File: config.mk
export PLATFORM = asap7
export DESIGN_NAME = pwm_sweep_ctrl
export DESIGN_NICKNAME = d
export VERILOG_FILES = /design/src/rtl/pwm_ctrl_pkg.sv /design/src/rtl/pwm_period_cnt.sv /design/src/rtl/pwm_sweep_ctrl.sv
export SDC_FILE = /design/constraint.sdc
export NUM_CORES = 1
export LEC_CHECK = 0
export BUFFER_PORTS_ARGS = -buffer_cell BUFx2_ASAP7_75t_R
export CAP_MARGIN = 15
export CORE_ASPECT_RATIO = 0.9
export CORE_MARGIN = 2
export CORE_UTILIZATION = 64
export CORNER = BC
export DETAILED_ROUTE_END_ITERATION = 10
export HOLD_SLACK_MARGIN = 15.0
export MAX_ROUTING_LAYER = M5
export PLACE_DENSITY = 0.87
export RECOVER_POWER = 50
export SYNTH_ARGS = -nofsm -noshare
export SYNTH_HDL_FRONTEND = slang
export SYNTH_HIERARCHICAL = 1
export SYNTH_MINIMUM_KEEP_SIZE = 0
export SYNTH_SLANG_ARGS = --single-unit
export TNS_END_PERCENT = 50
File: constraint.sdc
# times in ps, capacitances in fF
create_clock -name clk_i -period 810 [get_ports clk_i]
set_clock_uncertainty 10 [all_clocks]
set_input_delay 40.5 -clock clk_i [delete_from_list [all_inputs] [get_ports clk_i]]
set_output_delay 40.5 -clock clk_i [all_outputs]
set_load 1 [all_outputs]
File: src/rtl/pwm_ctrl_pkg.sv
// rtl/pwm_ctrl_pkg.sv - shared state encoding and PWM period constants for the sweep controller
package pwm_ctrl_pkg;

  localparam int DEF_SIZE_OF_VALUE = 8;

  // One PWM period spans every code of the duty counter.
  function automatic int period_len(input int size_of_value);
    return 1 << size_of_value;
  endfunction

  localparam int DEF_PERIOD_LEN = 1 << DEF_SIZE_OF_VALUE;

  typedef enum logic [2:0] {
    ST_IDLE    = 3'd0,
    ST_LOAD    = 3'd1,
    ST_SETTLE  = 3'd2,
    ST_MEASURE = 3'd3,
    ST_NEXT    = 3'd4,
    ST_FINISH  = 3'd5,
    ST_OFF     = 3'd6
  } sweep_state_e;

endpackage

File: src/rtl/pwm_period_cnt.sv
// rtl/pwm_period_cnt.sv - clock and PWM-period counters with a one-cycle settle terminal pulse
module pwm_period_cnt
  import pwm_ctrl_pkg::*;
#(
  parameter int SIZE_OF_VALUE = DEF_SIZE_OF_VALUE,
  parameter int SETTLE_W      = 16
) (
  input  logic                clk_i,
  input  logic                rst_i,
  input  logic                clr_i,
  input  logic                en_i,
  input  logic [SETTLE_W-1:0] target_i,
  output logic                term_o
);

  logic [SIZE_OF_VALUE-1:0] clk_cnt_q;
  logic [SETTLE_W-1:0]      per_cnt_q;
  logic [SETTLE_W-1:0]      target_m1;
  logic                     clk_wrap;

  assign clk_wrap  = &clk_cnt_q;
  assign target_m1 = target_i - {{(SETTLE_W-1){1'b0}}, 1'b1};

  always_ff @(posedge clk_i) begin
    if (rst_i || clr_i) begin
      clk_cnt_q <= '0;
      per_cnt_q <= '0;
    end else if (en_i) begin
      clk_cnt_q <= clk_cnt_q + {{(SIZE_OF_VALUE-1){1'b0}}, 1'b1};
      if (clk_wrap) begin
        per_cnt_q <= per_cnt_q + {{(SETTLE_W-1){1'b0}}, 1'b1};
      end
    end
  end

  // Fires on the last clock of the last settle period.
  assign term_o = en_i && clk_wrap && (per_cnt_q == target_m1);

endmodule

File: src/rtl/pwm_sweep_ctrl.sv
// rtl/pwm_sweep_ctrl.sv - stepped PWM brightness sweep with per-level settle and measurement handshake
module pwm_sweep_ctrl
  import pwm_ctrl_pkg::*;
#(
  parameter int SIZE_OF_VALUE = DEF_SIZE_OF_VALUE,
  parameter int SETTLE_W      = 16
) (
  input  logic                     clk_i,
  input  logic                     rst_i,
  input  logic                     start_i,
  input  logic                     abort_i,
  input  logic [SIZE_OF_VALUE-1:0] step_i,
  input  logic [SETTLE_W-1:0]      settle_i,
  output logic                     pwm_set_o,
  output logic [SIZE_OF_VALUE-1:0] pwm_value_o,
  output logic                     meas_req_o,
  input  logic                     meas_ack_i,
  output logic                     busy_o,
  output logic                     done_o
);

  sweep_state_e state_q, state_d;

  logic [SIZE_OF_VALUE-1:0] level_q;
  logic [SIZE_OF_VALUE-1:0] step_q;
  logic [SIZE_OF_VALUE-1:0] last_val_q;
  logic [SIZE_OF_VALUE-1:0] value_c;
  logic [SETTLE_W-1:0]      settle_q;
  logic [SIZE_OF_VALUE:0]   sum_c;
  logic                     sweep_end_c;
  logic                     cnt_clr;
  logic                     cnt_en;
  logic                     period_term;
  logic                     start_acc;

  // One extra bit so an overshoot past full scale is seen, never wrapped.
  assign sum_c       = {1'b0, level_q} + {1'b0, step_q};
  assign sweep_end_c = (step_q == '0) || sum_c[SIZE_OF_VALUE];
  assign start_acc   = (state_q == ST_IDLE) && start_i;

  pwm_period_cnt #(
    .SIZE_OF_VALUE (SIZE_OF_VALUE),
    .SETTLE_W      (SETTLE_W)
  ) u_period_cnt (
    .clk_i    (clk_i),
    .rst_i    (rst_i),
    .clr_i    (cnt_clr),
    .en_i     (cnt_en),
    .target_i (settle_q),
    .term_o   (period_term)
  );

  always_ff @(posedge clk_i) begin
    if (rst_i) begin
      state_q <= ST_IDLE;
    end else begin
      state_q <= state_d;
    end
  end

  always_comb begin
    state_d = state_q;
    case (state_q)
      ST_IDLE:    if (start_i) state_d = ST_LOAD;
      ST_LOAD:    state_d = ST_SETTLE;
      ST_SETTLE:  if (period_term) state_d = ST_MEASURE;
      ST_MEASURE: if (meas_ack_i) state_d = ST_NEXT;
      ST_NEXT:    state_d = sweep_end_c ? ST_FINISH : ST_LOAD;
      ST_FINISH:  state_d = ST_IDLE;
      ST_OFF:     state_d = ST_IDLE;
      default:    state_d = ST_IDLE;
    endcase
    // Abort overrides everything in the active states, including an ack.
    if (abort_i && (state_q inside {ST_LOAD, ST_SETTLE, ST_MEASURE, ST_NEXT})) begin
      state_d = ST_OFF;
    end
  end

  always_comb begin
    pwm_set_o  = 1'b0;
    value_c    = '0;
    meas_req_o = 1'b0;
    done_o     = 1'b0;
    cnt_clr    = 1'b0;
    cnt_en     = 1'b0;
    busy_o     = (state_q != ST_IDLE);
    case (state_q)
      ST_LOAD: begin
        pwm_set_o = 1'b1;
        value_c   = level_q;
        cnt_clr   = 1'b1;
      end
      ST_SETTLE:  cnt_en = 1'b1;
      ST_MEASURE: meas_req_o = 1'b1;
      ST_FINISH: begin
        pwm_set_o = 1'b1;
        done_o    = 1'b1;
      end
      ST_OFF:     pwm_set_o = 1'b1;
      default: ;
    endcase
  end

  assign pwm_value_o = pwm_set_o ? value_c : last_val_q;

  always_ff @(posedge clk_i) begin
    if (rst_i) begin
      level_q    <= '0;
      step_q     <= '0;
      settle_q   <= '0;
      last_val_q <= '0;
    end else begin
      if (start_acc) begin
        level_q  <= '0;
        step_q   <= step_i;
        settle_q <= (settle_i == '0) ? {{(SETTLE_W-1){1'b0}}, 1'b1} : settle_i;
      end
      if ((state_q == ST_NEXT) && (state_d == ST_LOAD)) begin
        level_q <= sum_c[SIZE_OF_VALUE-1:0];
      end
      if (pwm_set_o) begin
        last_val_q <= value_c;
      end
    end
  end

endmodule

# After elaboration in Yosys (flattened, before gate mapping)
# Cells that the tools add are included.
dict set report totals {
  in_bits 29
  reg_bits 67
  output_inout_bits 12
  word_cells 51
}
dict set report op_classes {
  mux 16
  n_addsub 4
  n_reduce_logical 16
  n_eq_ne 8
}
# cell n
set op_table {}
lappend op_table {{$mux W8} 4}
lappend op_table {{$add A16 B1 Y16 const B} 1}
lappend op_table {{$eq A16 B16 Y1} 1}
lappend op_table {{$logic_not A16 Y1} 1}
lappend op_table {{$mux W16} 1}
lappend op_table {{$sub A16 B1 Y16 const B} 1}
lappend op_table {{$mux W3} 5}
lappend op_table {{$pmux W3 S5} 1}
lappend op_table {{$add A8 B8 Y9} 1}
lappend op_table {{$eq A3 B3 Y1 const B} 3}
lappend op_table {{$reduce_and A9 Y1} 1}
lappend op_table {{$add A8 B1 Y8 const B} 1}
lappend op_table {{$logic_not A8 Y1} 1}
lappend op_table {{$reduce_and A8 Y1} 1}
lappend op_table {{$eq A3 B1 Y1 const B} 2}
lappend op_table {{$eq A3 B2 Y1 const B} 2}
lappend op_table {{$logic_and A1 B1 Y1} 5}
lappend op_table {{$mux W1} 5}
lappend op_table {{$reduce_bool A4 Y1} 1}
lappend op_table {{$logic_not A3 Y1} 1}
lappend op_table {{$reduce_bool A3 Y1} 1}
lappend op_table {{$reduce_or A3 Y1} 1}
lappend op_table {{$logic_or A1 B1 Y1} 2}
lappend op_table {{$reduce_bool A2 Y1} 1}

# Logic depth before layout (Yosys ltp)
# Gate-level depths: netlist (run 1).
dict set report logic_depth {
  word_depth 10
  mapped_depth 11
  depth_no_buf 10
}

# By module
# Netlist (run 1), hierarchy kept.
# mod seq_area_each_um2 instances area_per_inst_um2 cells_per_inst
set by_module_without_submodules {}
lappend by_module_without_submodules {pwm_sweep_ctrl 12.539 1 33.315 252}
lappend by_module_without_submodules {pwm_period_cnt 6.998 1 23.940 182}

# Least setup slack after synthesis (run 1)
# Ideal clock, no wire load.
dict set report synth_timing {
  path_type {flip-flop to flip-flop}
  start {register settle_q[3]}
  end {register state_q[0]}
  setup_ps 15.3
  t_arrival_ps 265.2
  path_buffers 1
  path_stages_with_launch 12
  setup_slack_ps 519.5
  synth_period_minus_slack_ps 290.5
  required_ps 784.7
  path_cell_list {DFFHQNx1 -> INVx1 -> OR4x2 -> OR5x1 -> BUFx6f -> OR4x1 -> AOI22x1 -> AND5x2 -> AND2x2 -> AO21x1 -> AO32x1 -> AND3x1}
}
dict set report synth_between {
  elab_chain_len 6
}
# element line_no
set synth_rtl {}
lappend synth_rtl {{from (decl)} pwm_sweep_ctrl.sv:28} ;# logic [SETTLE_W-1:0] settle_q;
lappend synth_rtl {{from (signal assigned)} pwm_sweep_ctrl.sv:116} ;# settle_q <= (settle_i == '0) ? {{(SETTLE_W-1){1'b0}}, 1'b1} : settle_i;
lappend synth_rtl {{$sub A16 B1 Y16} pwm_period_cnt.sv:22} ;# assign target_m1 = target_i - {{(SETTLE_W-1){1'b0}}, 1'b1};
lappend synth_rtl {{$eq A16 B16 Y1} pwm_period_cnt.sv:37} ;# assign term_o = en_i && clk_wrap && (per_cnt_q == target_m1);
lappend synth_rtl {{$logic_and A1 B1 Y1} pwm_period_cnt.sv:37}
lappend synth_rtl {{named net period_term} pwm_sweep_ctrl.sv:33} ;# logic period_term;
lappend synth_rtl {{$mux W3} pwm_sweep_ctrl.sv:66} ;# ST_SETTLE: if (period_term) state_d = ST_MEASURE;
lappend synth_rtl {{$pmux W3 S5} pwm_sweep_ctrl.sv:63} ;# case (state_q)
lappend synth_rtl {{$mux W3} pwm_sweep_ctrl.sv:74} ;# if (abort_i && (state_q inside {ST_LOAD, ST_SETTLE, ST_MEASURE, ST_NEXT})) begin
lappend synth_rtl {{to (signal assigned)} pwm_sweep_ctrl.sv:57} ;# state_q <= state_d;
lappend synth_rtl {{to (decl)} pwm_sweep_ctrl.sv:22} ;# sweep_state_e state_q, state_d;
# The timed path passes the listed nets, and every way through them passes these cells.
# A chain may end at the register's enable or synchronous reset.

# Worst setup path after layout (run 1)
dict set report layout_timing {
  start {register settle_q[0]}
  end {register state_q[0]}
}
# The elaborated chain is that of the path after synthesis.

==> results of run 1 <==
## stage by stage
stage | area (sq um) | worst slack, ps | cells | util
CTS | 62.5 | 495 | 547 | 0.732
global route | 62.7 | 489 | 550 | 0.734
floorplan | 57.3 | 519 | 434 | -
global placement | 59.6 | 499 | 511 | 0.698
finish | 62.7 | 494 | 550 | 0.734
detailed placement | 59.6 | 495 | 511 | 0.698
## worst min path at each step
stage / startpoint / end
after floorplan: u_period_cnt/per_cnt_q[13]$_SDFFE_PP0P_ / u_period_cnt/per_cnt_q[13]$_SDFFE_PP0P_
after global placement: u_period_cnt/per_cnt_q[13]$_SDFFE_PP0P_ / u_period_cnt/per_cnt_q[13]$_SDFFE_PP0P_
after detailed placement: u_period_cnt/per_cnt_q[13]$_SDFFE_PP0P_ / u_period_cnt/per_cnt_q[13]$_SDFFE_PP0P_
after CTS: settle_i[15] / settle_q[0]$_SDFFE_PP0P_
after global routing: settle_i[11] / settle_q[11]$_SDFFE_PP0P_
final: settle_i[11] / settle_q[11]$_SDFFE_PP0P_
## tightest hold or removal path: stages
cell and delay [ps]:
BUFx2 11, OR2x2 15, OA211x2 23
## state kept, by name, summed over array words and instances (netlist names)
signal                  count
u_period_cnt/clk_cnt_q      8
step_q                      8
last_val_q                  8
level_q                     8
state_q                     3
settle_q                   16
u_period_cnt/per_cnt_q     16
## kinds of logic after synthesis
family,after synthesis
AO/OA/AOI/OAI,79
XOR/XNOR,36
adder cells (fa/ha/maj),9
buffers and inverters,70
flip-flops,67
AND/OR/NAND/NOR,173
## report_power, final
| group | internal (mW) | switching (mW) | total, mW |
|---|---|---|---|
| clock | 0.0303 | 0.0499 | 0.0801 |
| combinational | 0.109 | 0.0990 | 0.208 |
| sequential | 0.154 | 0.0189 | 0.173 |
## what timing repair did
item                                   CTS  global route
endpoints found under the hold margin   11             2
hold buffers                            20             3
setup buffers                            0             0
## final cells by class
cell class / instances / area, sq um / share of cell area
Clock buffer: 11 / 1.01 / 0.0161
Clock inverter: 5 / 0.423 / 0.00675
Inverter: 43 / 1.88 / 0.0300
Multi-Input combinational cell: 297 / 33.4 / 0.532
Sequential cell: 67 / 19.5 / 0.312
Tap cell: 64 / 1.87 / 0.0298
Timing Repair Buffer: 63 / 4.59 / 0.0733
## per-layer routing
metal  GRT usage  share of wire  up-vias
M4        0.0241          0.090       34
M7             -              0        -
M6             -              0        0
M1             -              -     1597
M2         0.163           0.39     2182
M5        0.0215          0.031        0
M3         0.143           0.49      235
## placed cells by master (no fill, tap or decap), types with 2 or more instances in the layout
cell	count
FAx1	3
OAI22x1	8
INVx5	2
OA21x2	7
AOI21x1	2
AO32x1	5
XNOR2x1	2
OAI21x1	13
XNOR2x2	13
XOR2x2	21
AOI211x1	2
DFFHQNx1	67
NAND2x1	21
AO21x1	8
AO32x2	3
AND3x1	26
OA211x2	25
OR5x1	9
AND5x1	3
INVx3	3
AND2x4	3
MAJx2	6
INVx1	43
OR3x1	22
AND4x1	5
OA22x2	2
AO221x1	2
AND2x2	24
NOR3x1	4
OR2x2	30
BUFx2	72
NOR2x1	8
OR4x1	12
==> metrics.txt, run 1 <==
status=completed; die area=roughly 180 sq um; Cells after Synth=between 400 and 500; min Tclk post-route=approximately 320 ps; Worst-path clk slew=around 28 ps; Worst setup endpoint=state_q[0]$_SDFF_PP0_; Pwr per Cell Area=roughly 7400 mW/mm^2; Yosys reg bits=67; critical path depth=10; crit path cell chain=INVx1 -> OR3x1 -> OR5x1 -> OR4x1 -> AOI22x1 -> AND5x2 -> AND2x2 -> AO21x1 -> AO32x1 -> AND3x1; core area=85.4 sq um; area grow syn2layout=9.47%; post-synthesis adder-cell area fraction=0.0244; Final Setup Violations=0; CP endpoint kind=flip-flop; Worst Path Max Fanout=11; total CTS buffers=9; Mapped Avg Cell Area=0.132 sq um; crit-path leading delay family=simple AND/OR/NAND/NOR gates; RR Startpoint=settle_q[0]$_SDFFE_PP0P_; IO Pins=41; Slew Limit Fails=0; share of the synthesized area in the top cell type=0.341; Unique masters post-synth=43; number of max-cap violations=0; warning count from the yosys run=33; mapped cell area=57.3 sq um; setup TNS=0 ps; clk sinks=67; # port buffers=40; DRC=0; antenna cell count=0; most common cell in the netlist=DFFHQNx1; total global routing overflow=0; largest net degree at the start of global routing=43; dpl hpwl=about 800 microns; via-per-instance ratio=7.36; hold-critical path depth=3; Final Hold Fails=0; die height=13.0 microns; Pwr Total=about 460 uW; WL/cell=slightly below 2 microns; setup slack, reg-to-reg=494 ps; vias in the first global route=between 3000 and 4000; VDD IR max=between 3 and 4 mV; cts repair resizes=0; Synth area leaders=DFFHQNx1 (34%), XOR2x2 (5.9%), OA211x2 (5.1%), OR2x2 (4.6%), AND3x1 (4.0%); hold slack=about 19 ps; overall routed net length=1080 microns; DRT M2 WL=around 420 microns; initial DRC count=around 130; worst skew pair latency=roughly 47 ps; required time of the critical path=838 ps; crit path launch type=flip-flop; final layout net count=513; Simple-Gate Fraction of Synth Area=0.292; H-tree depth=3; post-synthesis compound-gate area fraction=0.167; Vias=between 4000 and 5000; Seq/Total Area, Yosys=0.341; main flop type after synthesis=DFFHQNx1; R2R depth=10; Synth Net Count=approximately 470; FILL cells=424; xor/xnor share of the synthesized area=0.101; CP arrival=344 ps; GP Congestion=0.606; Setup crit start=settle_q[0]$_SDFFE_PP0P_; Worst slew margin=0.395; RSZ-0062 raised after global routing=false; M3 Wirelength=around 530 microns; Root Buffer Master=BUFx2; first-pass GRT wire length=1730 microns; f_max=3160 MHz; drt pass-1 iters=4; CTS tree=built; CP peak stage delay=slightly below 60 ps; share of post-route cells with drive strength above 1=0.451; worst slew pin tran=around 190 ps; Hold WC Path Type=primary input to flip-flop; largest family of logic cells by synthesized area=simple AND/OR/NAND/NOR gates; gr usage total=0.0943; WP buf/inv=1; num rows=32; ys async rst share=0; leakage=between 40 and 50 nW; clock buffer depth=2; M4 Routed Length=~97 microns; starting density of the core=0.671; commonest cells in the netlist=DFFHQNx1 (67), INVx1 (43), OR2x2 (30), AND3x1 (26), OA211x2 (25); Die X=about 14 microns; r2r endpoint=state_q[0]$_SDFF_PP0_; CP max stage cell=OR5x1; cell taking the most area after synthesis=DFFHQNx1; fin crit share=0.390; Worst Path Class, Setup=flip-flop to flip-flop; DRT antenna net count=0
No activity file was read; power rests on OpenSTA's default activity.
==> inputs of run 2 (changes only) <==
- ABC_AREA: default -> 1
- CORE_UTILIZATION: 64 -> 61
- PLACE_DENSITY: 0.87 -> 0.83
- clock period: 810 -> 310 ps (I/O delays scaled with it)
==> metrics.txt, run 2 <==
status=completed; M4 Routed Length=between 100 and 150 microns; most common cell after layout, fill and taps aside=BUFx2; die area=just over 200 sq um; crit path cell chain=INVx2 -> NOR2x2 -> NAND2x2 -> BUFx3 -> NOR2x1 -> NOR3x1 -> NOR2x1 -> NAND3x1 -> NOR3x1 -> NAND3x1 -> NOR3x1 -> NAND2x1 -> NAND3x1 -> NAND2x2 -> OAI21x1 -> AOI21x1; worst slew pin tran=approximately 180 ps; f_max=3330 MHz; core area=around 100 sq um; Final Hold Fails=0; Root Buffer Master=BUFx4; warning count from the yosys run=33; VDD IR max=roughly 12 mV; setup TNS=0 ps; Simple-Gate Fraction of Synth Area=0.317; DRT M2 WL=527 microns; Pwr per Cell Area=21900 mW/mm^2; Synth area leaders=DFFHQNx1 (31%), NAND2x1 (8.8%), NOR2x1 (6.2%), INVx1 (5.6%), XOR2x2 (5.5%); CP peak stage delay=between 40 and 50 ps; via-per-instance ratio=between 6 and 7; dpl hpwl=just under 900 microns; CP endpoint kind=flip-flop; Die X=between 10 and 15 microns; hold-critical path depth=5; fin crit share=0.970; Regs by FF count=settle_q (16), u_period_cnt/per_cnt_q (16); CP max stage cell=DFFHQNx1; H-tree depth=3; num rows=35; total CTS buffers=9; min Tclk post-route=301 ps; DRT antenna net count=0; number of max-cap violations=0; post-synthesis adder-cell area fraction=0.00963; Worst Path Class, Setup=flip-flop to flip-flop; crit path launch type=flip-flop; share of post-route cells with drive strength above 1=0.433; total global routing overflow=0; final core occ=0.768; R2R depth=16; starting density of the core=0.630; cell taking the most area after synthesis=DFFHQNx1; leakage=49.3 nW; Yosys reg bits=67; worst skew pair latency=about 48 ps; most common cell in the netlist=INVx1; IO Pins=slightly above 40; M3 Wirelength=slightly below 700 microns; commonest cells in the netlist=INVx1 (82), DFFHQNx1 (67), NAND2x1 (64), NOR2x1 (45), AOI21x1 (29); Placement Cell Area=between 60 and 70 sq um; Worst Path Max Fanout=8; vias in the first global route=between 4000 and 5000; Mapped Avg Cell Area=0.124 sq um; post-synthesis compound-gate area fraction=0.195; Worst-path clk slew=~19 ps; Cells after Synth=just over 500; Pwr Total=1.70 mW; initial DRC count=93; antenna cell count=0; Final Setup Violations=0; Vias=just under 5000; WL/cell=roughly 1.9 microns; clk sinks=between 60 and 70; Cells after DPL=611; CTS tree=built; # port buffers=40; xor/xnor share of the synthesized area=0.0763; DRC=0; drt pass-1 iters=4; share of the synthesized area in the top cell type=0.307; Worst slew margin=0.434; first-pass GRT wire length=roughly 2200 microns; largest family of logic cells by synthesized area=simple AND/OR/NAND/NOR gates; ys async rst share=0; gr usage total=0.106; overall routed net length=between 1000 and 1500 microns; Slew Limit Fails=0; largest net degree at the start of global routing=between 40 and 50; most frequent cells in the layout=BUFx2 (151), INVx1 (78), DFFHQNx1 (67); final layout net count=roughly 700; die height=~14 microns; CP arrival=roughly 330 ps; mapped cell area=roughly 64 sq um; area grow syn2layout=22.0%; Synth Net Count=545; required time of the critical path=about 330 ps; Hold WC Path Type=primary input to flip-flop; clock buffer depth=2; final std cells w/o fill=738; main flop type after synthesis=DFFHQNx1; Unique masters post-synth=38; Seq/Total Area, Yosys=0.307; fin area=between 70 and 80 sq um; GP Congestion=between 0.6 and 0.7
[run 2: per-layer routing]
| layer | global-route usage | part of all wire | up-vias |
|---|---|---|---|
| M7 | - | 0 | - |
| M6 | - | 0 | 0 |
| M5 | 0.0183 | 0.018 | 0 |
| M4 | 0.0312 | 0.10 | 25 |
| M3 | 0.168 | 0.50 | 258 |
| M2 | 0.177 | 0.39 | 2610 |
| M1 | - | - | 1929 |
[run 2: power breakdown]
part | internal [mW] | switching (mW) | leakage, nW | total (mW)
Sequential | 0.415 | 0.0610 | 11.0 | 0.476
Clock | 0.190 | 0.136 | 2.09 | 0.326
Combinational | 0.408 | 0.488 | 36.2 | 0.896
Total | 1.01 | 0.685 | 49.3 | 1.70
[run 2: path summary, 6_finish.rpt]
check,startpoint,endpoint,slack [ps]
setup / recovery,settle_q[0]$_SDFFE_PP0P_,level_q[3]$_SDFFE_PP0P_,9
hold / removal,start_i,state_q[0]$_SDFF_PP0_,16
setup reg to reg,settle_q[0]$_SDFFE_PP0P_,level_q[3]$_SDFFE_PP0P_,9
hold reg to reg,u_period_cnt/per_cnt_q[1]$_SDFFE_PP0P_,u_period_cnt/per_cnt_q[1]$_SDFFE_PP0P_,33
[run 2: worst max-delay path: cells and delay by family, from the launching register on]
family	cells	cell delay (ps)
and+or+nand+nor	12	174
buffers and inverters	2	34
DFF	1	43
AOI/OAI and AO/OA	2	22
[run 2: cell type report]
type / instances / area [sq um]
Inverter: 91 / 4.34
Timing Repair Buffer: 157 / 11.5
Multi-Input combinational cell: 337 / 37.7
Fill cell: 437 / 23.4
Clock inverter: 3 / 0.248
Sequential cell: 67 / 19.5
Clock buffer: 13 / 2.14
Tap cell: 70 / 2.04
[run 2: kinds of logic after synthesis]
family / count (synthesis)
buffers and inverters: 109
AND/OR/NAND/NOR: 197
flip-flops: 67
adder cells (fa/ha/maj): 3
XOR/XNOR: 30
AO/OA/AOI/OAI: 107
[run 2: repair_timing]
action | CTS | global route
hold buffers | 106 | 0
hold endpoints to repair | 35 | 0
setup buffers | 0 | 5
resized for setup | 0 | 6
endpoints found under the setup margin | 0 | 8
[run 2: per-stage QoR]
step           worst slack (ps)  hold slack [ps]
2_1_floorplan              16.8             9.53
3_3_place_gp               15.8             25.6
3_5_place_dp               8.37             25.4
4_1_cts                    4.22             16.1
5_1_grt                   -2.98             16.0
6_report                   9.41             15.8
==> inputs of run 3 (changes only) <==
- GPL_TIMING_DRIVEN: default -> 0
==> metrics.txt, run 3 (synthesis gave the netlist of run 2 again) <==
# port buffers=40; Worst Path Max Fanout=8; Final Setup Violations=0; DRT antenna net count=0; GP Congestion=about 0.6; die area=roughly 200 sq um; clk sinks=67; most common cell after layout, fill and taps aside=BUFx2; leakage=50.6 nW; IO Pins=41; FF+latch area=roughly 20 sq um; drt pass-1 iters=4; CP max stage cell=DFFHQNx1; H-tree depth=3; area grow syn2layout=24.0%; share of post-route cells with drive strength above 1=0.449; most frequent cells in the layout=BUFx2 (154), INVx1 (78), DFFHQNx1 (67); VDD IR max=11.9 mV; crit-path leading delay family=simple AND/OR/NAND/NOR gates; die height=approximately 14 microns; fin crit share=0.978; first-pass GRT wire length=2220 microns; via-per-instance ratio=6.47; R2R depth=16; total CTS buffers=9; M3 Wirelength=between 600 and 700 microns; DRT M2 WL=between 500 and 600 microns; initial DRC count=just under 70; area of the multi-input gates=between 30 and 40 sq um; overall routed net length=1370 microns; Cells after DPL=slightly above 600; worst slew pin tran=between 60 and 70 ps; Regs by FF count=settle_q (16), u_period_cnt/per_cnt_q (16); Slew Limit Fails=0; starting density of the core=0.630; Worst slew margin=0.783; Root Buffer Master=BUFx4; number of max-cap violations=0; gr usage total=0.108; num rows=35; WP buf/inv=2; status=completed; Pwr per Cell Area=approximately 22000 mW/mm^2; Vias=4843; WL/cell=approximately 1.8 microns; core area=around 100 sq um; final std cells w/o fill=749; Pwr Total=1.70 mW; crit path launch type=flip-flop; worst skew pair latency=47 ps; antenna cell count=0; Die X=roughly 15 microns; Hold WC Path Type=primary input to flip-flop; critical path depth=16; CP peak stage delay=between 40 and 50 ps; required time of the critical path=around 340 ps; Worst Path Class, Setup=flip-flop to flip-flop; vias in the first global route=between 4000 and 5000; min Tclk post-route=just over 300 ps; clock buffer depth=2; Final Hold Fails=0; largest net degree at the start of global routing=13; f_max=between 3000 and 4000 MHz; CP arrival=328 ps; CTS tree=built; hold slack=~16 ps; crit path cell chain=INVx2 -> NOR2x2 -> NAND2x2 -> NOR2x2 -> NAND2x2 -> INVx2 -> NOR2x2 -> XOR2x1 -> NOR2x1 -> NAND3x1 -> NOR3x1 -> NAND2x1 -> NAND3x1 -> NAND2x2 -> OAI21x1 -> AOI21x1; final layout net count=between 700 and 800; M4 Routed Length=~100 microns; dpl hpwl=around 900 microns; CP endpoint kind=flip-flop; final core occ=0.780; FILL cells=459; DRC=0; Worst-path clk slew=18 ps; total global routing overflow=0; hold-critical path depth=5
-- run 3: changes by cell type in the layout (fill, tap and decap cells not counted), sizes merged --
cell | previous run | this run
BUF | 170 | 181
-- run 3: metrics by stage --
stage               setup WS (ps)  cell area (sq um)  setup TNS [ps]
finish                       6.94               78.8               0
global route              -0.0530               78.8         -0.0530
CTS                          4.73               78.4               0
detailed placement          -6.46               68.6           -49.4
global placement            -5.13               68.6           -39.0
floorplan                    16.8               63.6               0
-- run 3: worst paths after layout --
check / from / to / slack, ps
worst max register to register: settle_q[1]$_SDFFE_PP0P_ / level_q[2]$_SDFFE_PP0P_ / 7
worst max-delay path: settle_q[1]$_SDFFE_PP0P_ / level_q[2]$_SDFFE_PP0P_ / 7
worst min register to register: u_period_cnt/per_cnt_q[1]$_SDFFE_PP0P_ / u_period_cnt/per_cnt_q[1]$_SDFFE_PP0P_ / 32
worst min-delay path: settle_i[1] / settle_q[1]$_SDFFE_PP0P_ / 16
-- run 3: where the power goes --
part           internal (mW)  switching (mW)
sequential             0.415          0.0473
clock                  0.170           0.133
combinational          0.421           0.510
total                   1.01           0.691
-- run 3: per-layer routing --
metal  track usage  vias up  part of all wire
M7               -        -                 0
M6               -        0                 0
M5          0.0210        0             0.028
M4          0.0249       37             0.076
M3           0.173      238              0.51
M2           0.182     2620              0.39
M1               -     1948                 -
-- run 3: area by class of cell --
cell class / count / share of cell area
multi-input combinational: 337 / 0.483
sequential: 67 / 0.248
timing repair buffer: 150 / 0.140
inverter: 91 / 0.0551
tap: 70 / 0.0259
clock buffer: 13 / 0.0246
buffer: 18 / 0.0203
clock inverter: 3 / 0.00351
-- run 3: timing repair --
item	in CTS	in global routing
setup buffers	2	6
hold buffers	102	0
gates resized for setup	2	6
endpoints found under the setup margin	8	8
endpoints found under the hold margin	56	0
pin swaps	2	4
-- run 3: worst register-to-register path, stage delays in order (launching register included) --
cell	delay, ps
DFFHQNx1	43
INVx2	13
NOR2x2	15
NAND2x2	20
NOR2x2	19
NAND2x2	20
INVx2	11
NOR2x2	9
XOR2x1	16
NOR2x1	10
NAND3x1	14
NOR3x1	14
NAND2x1	15
NAND3x1	13
NAND2x2	26
OAI21x1	12
AOI21x1	11
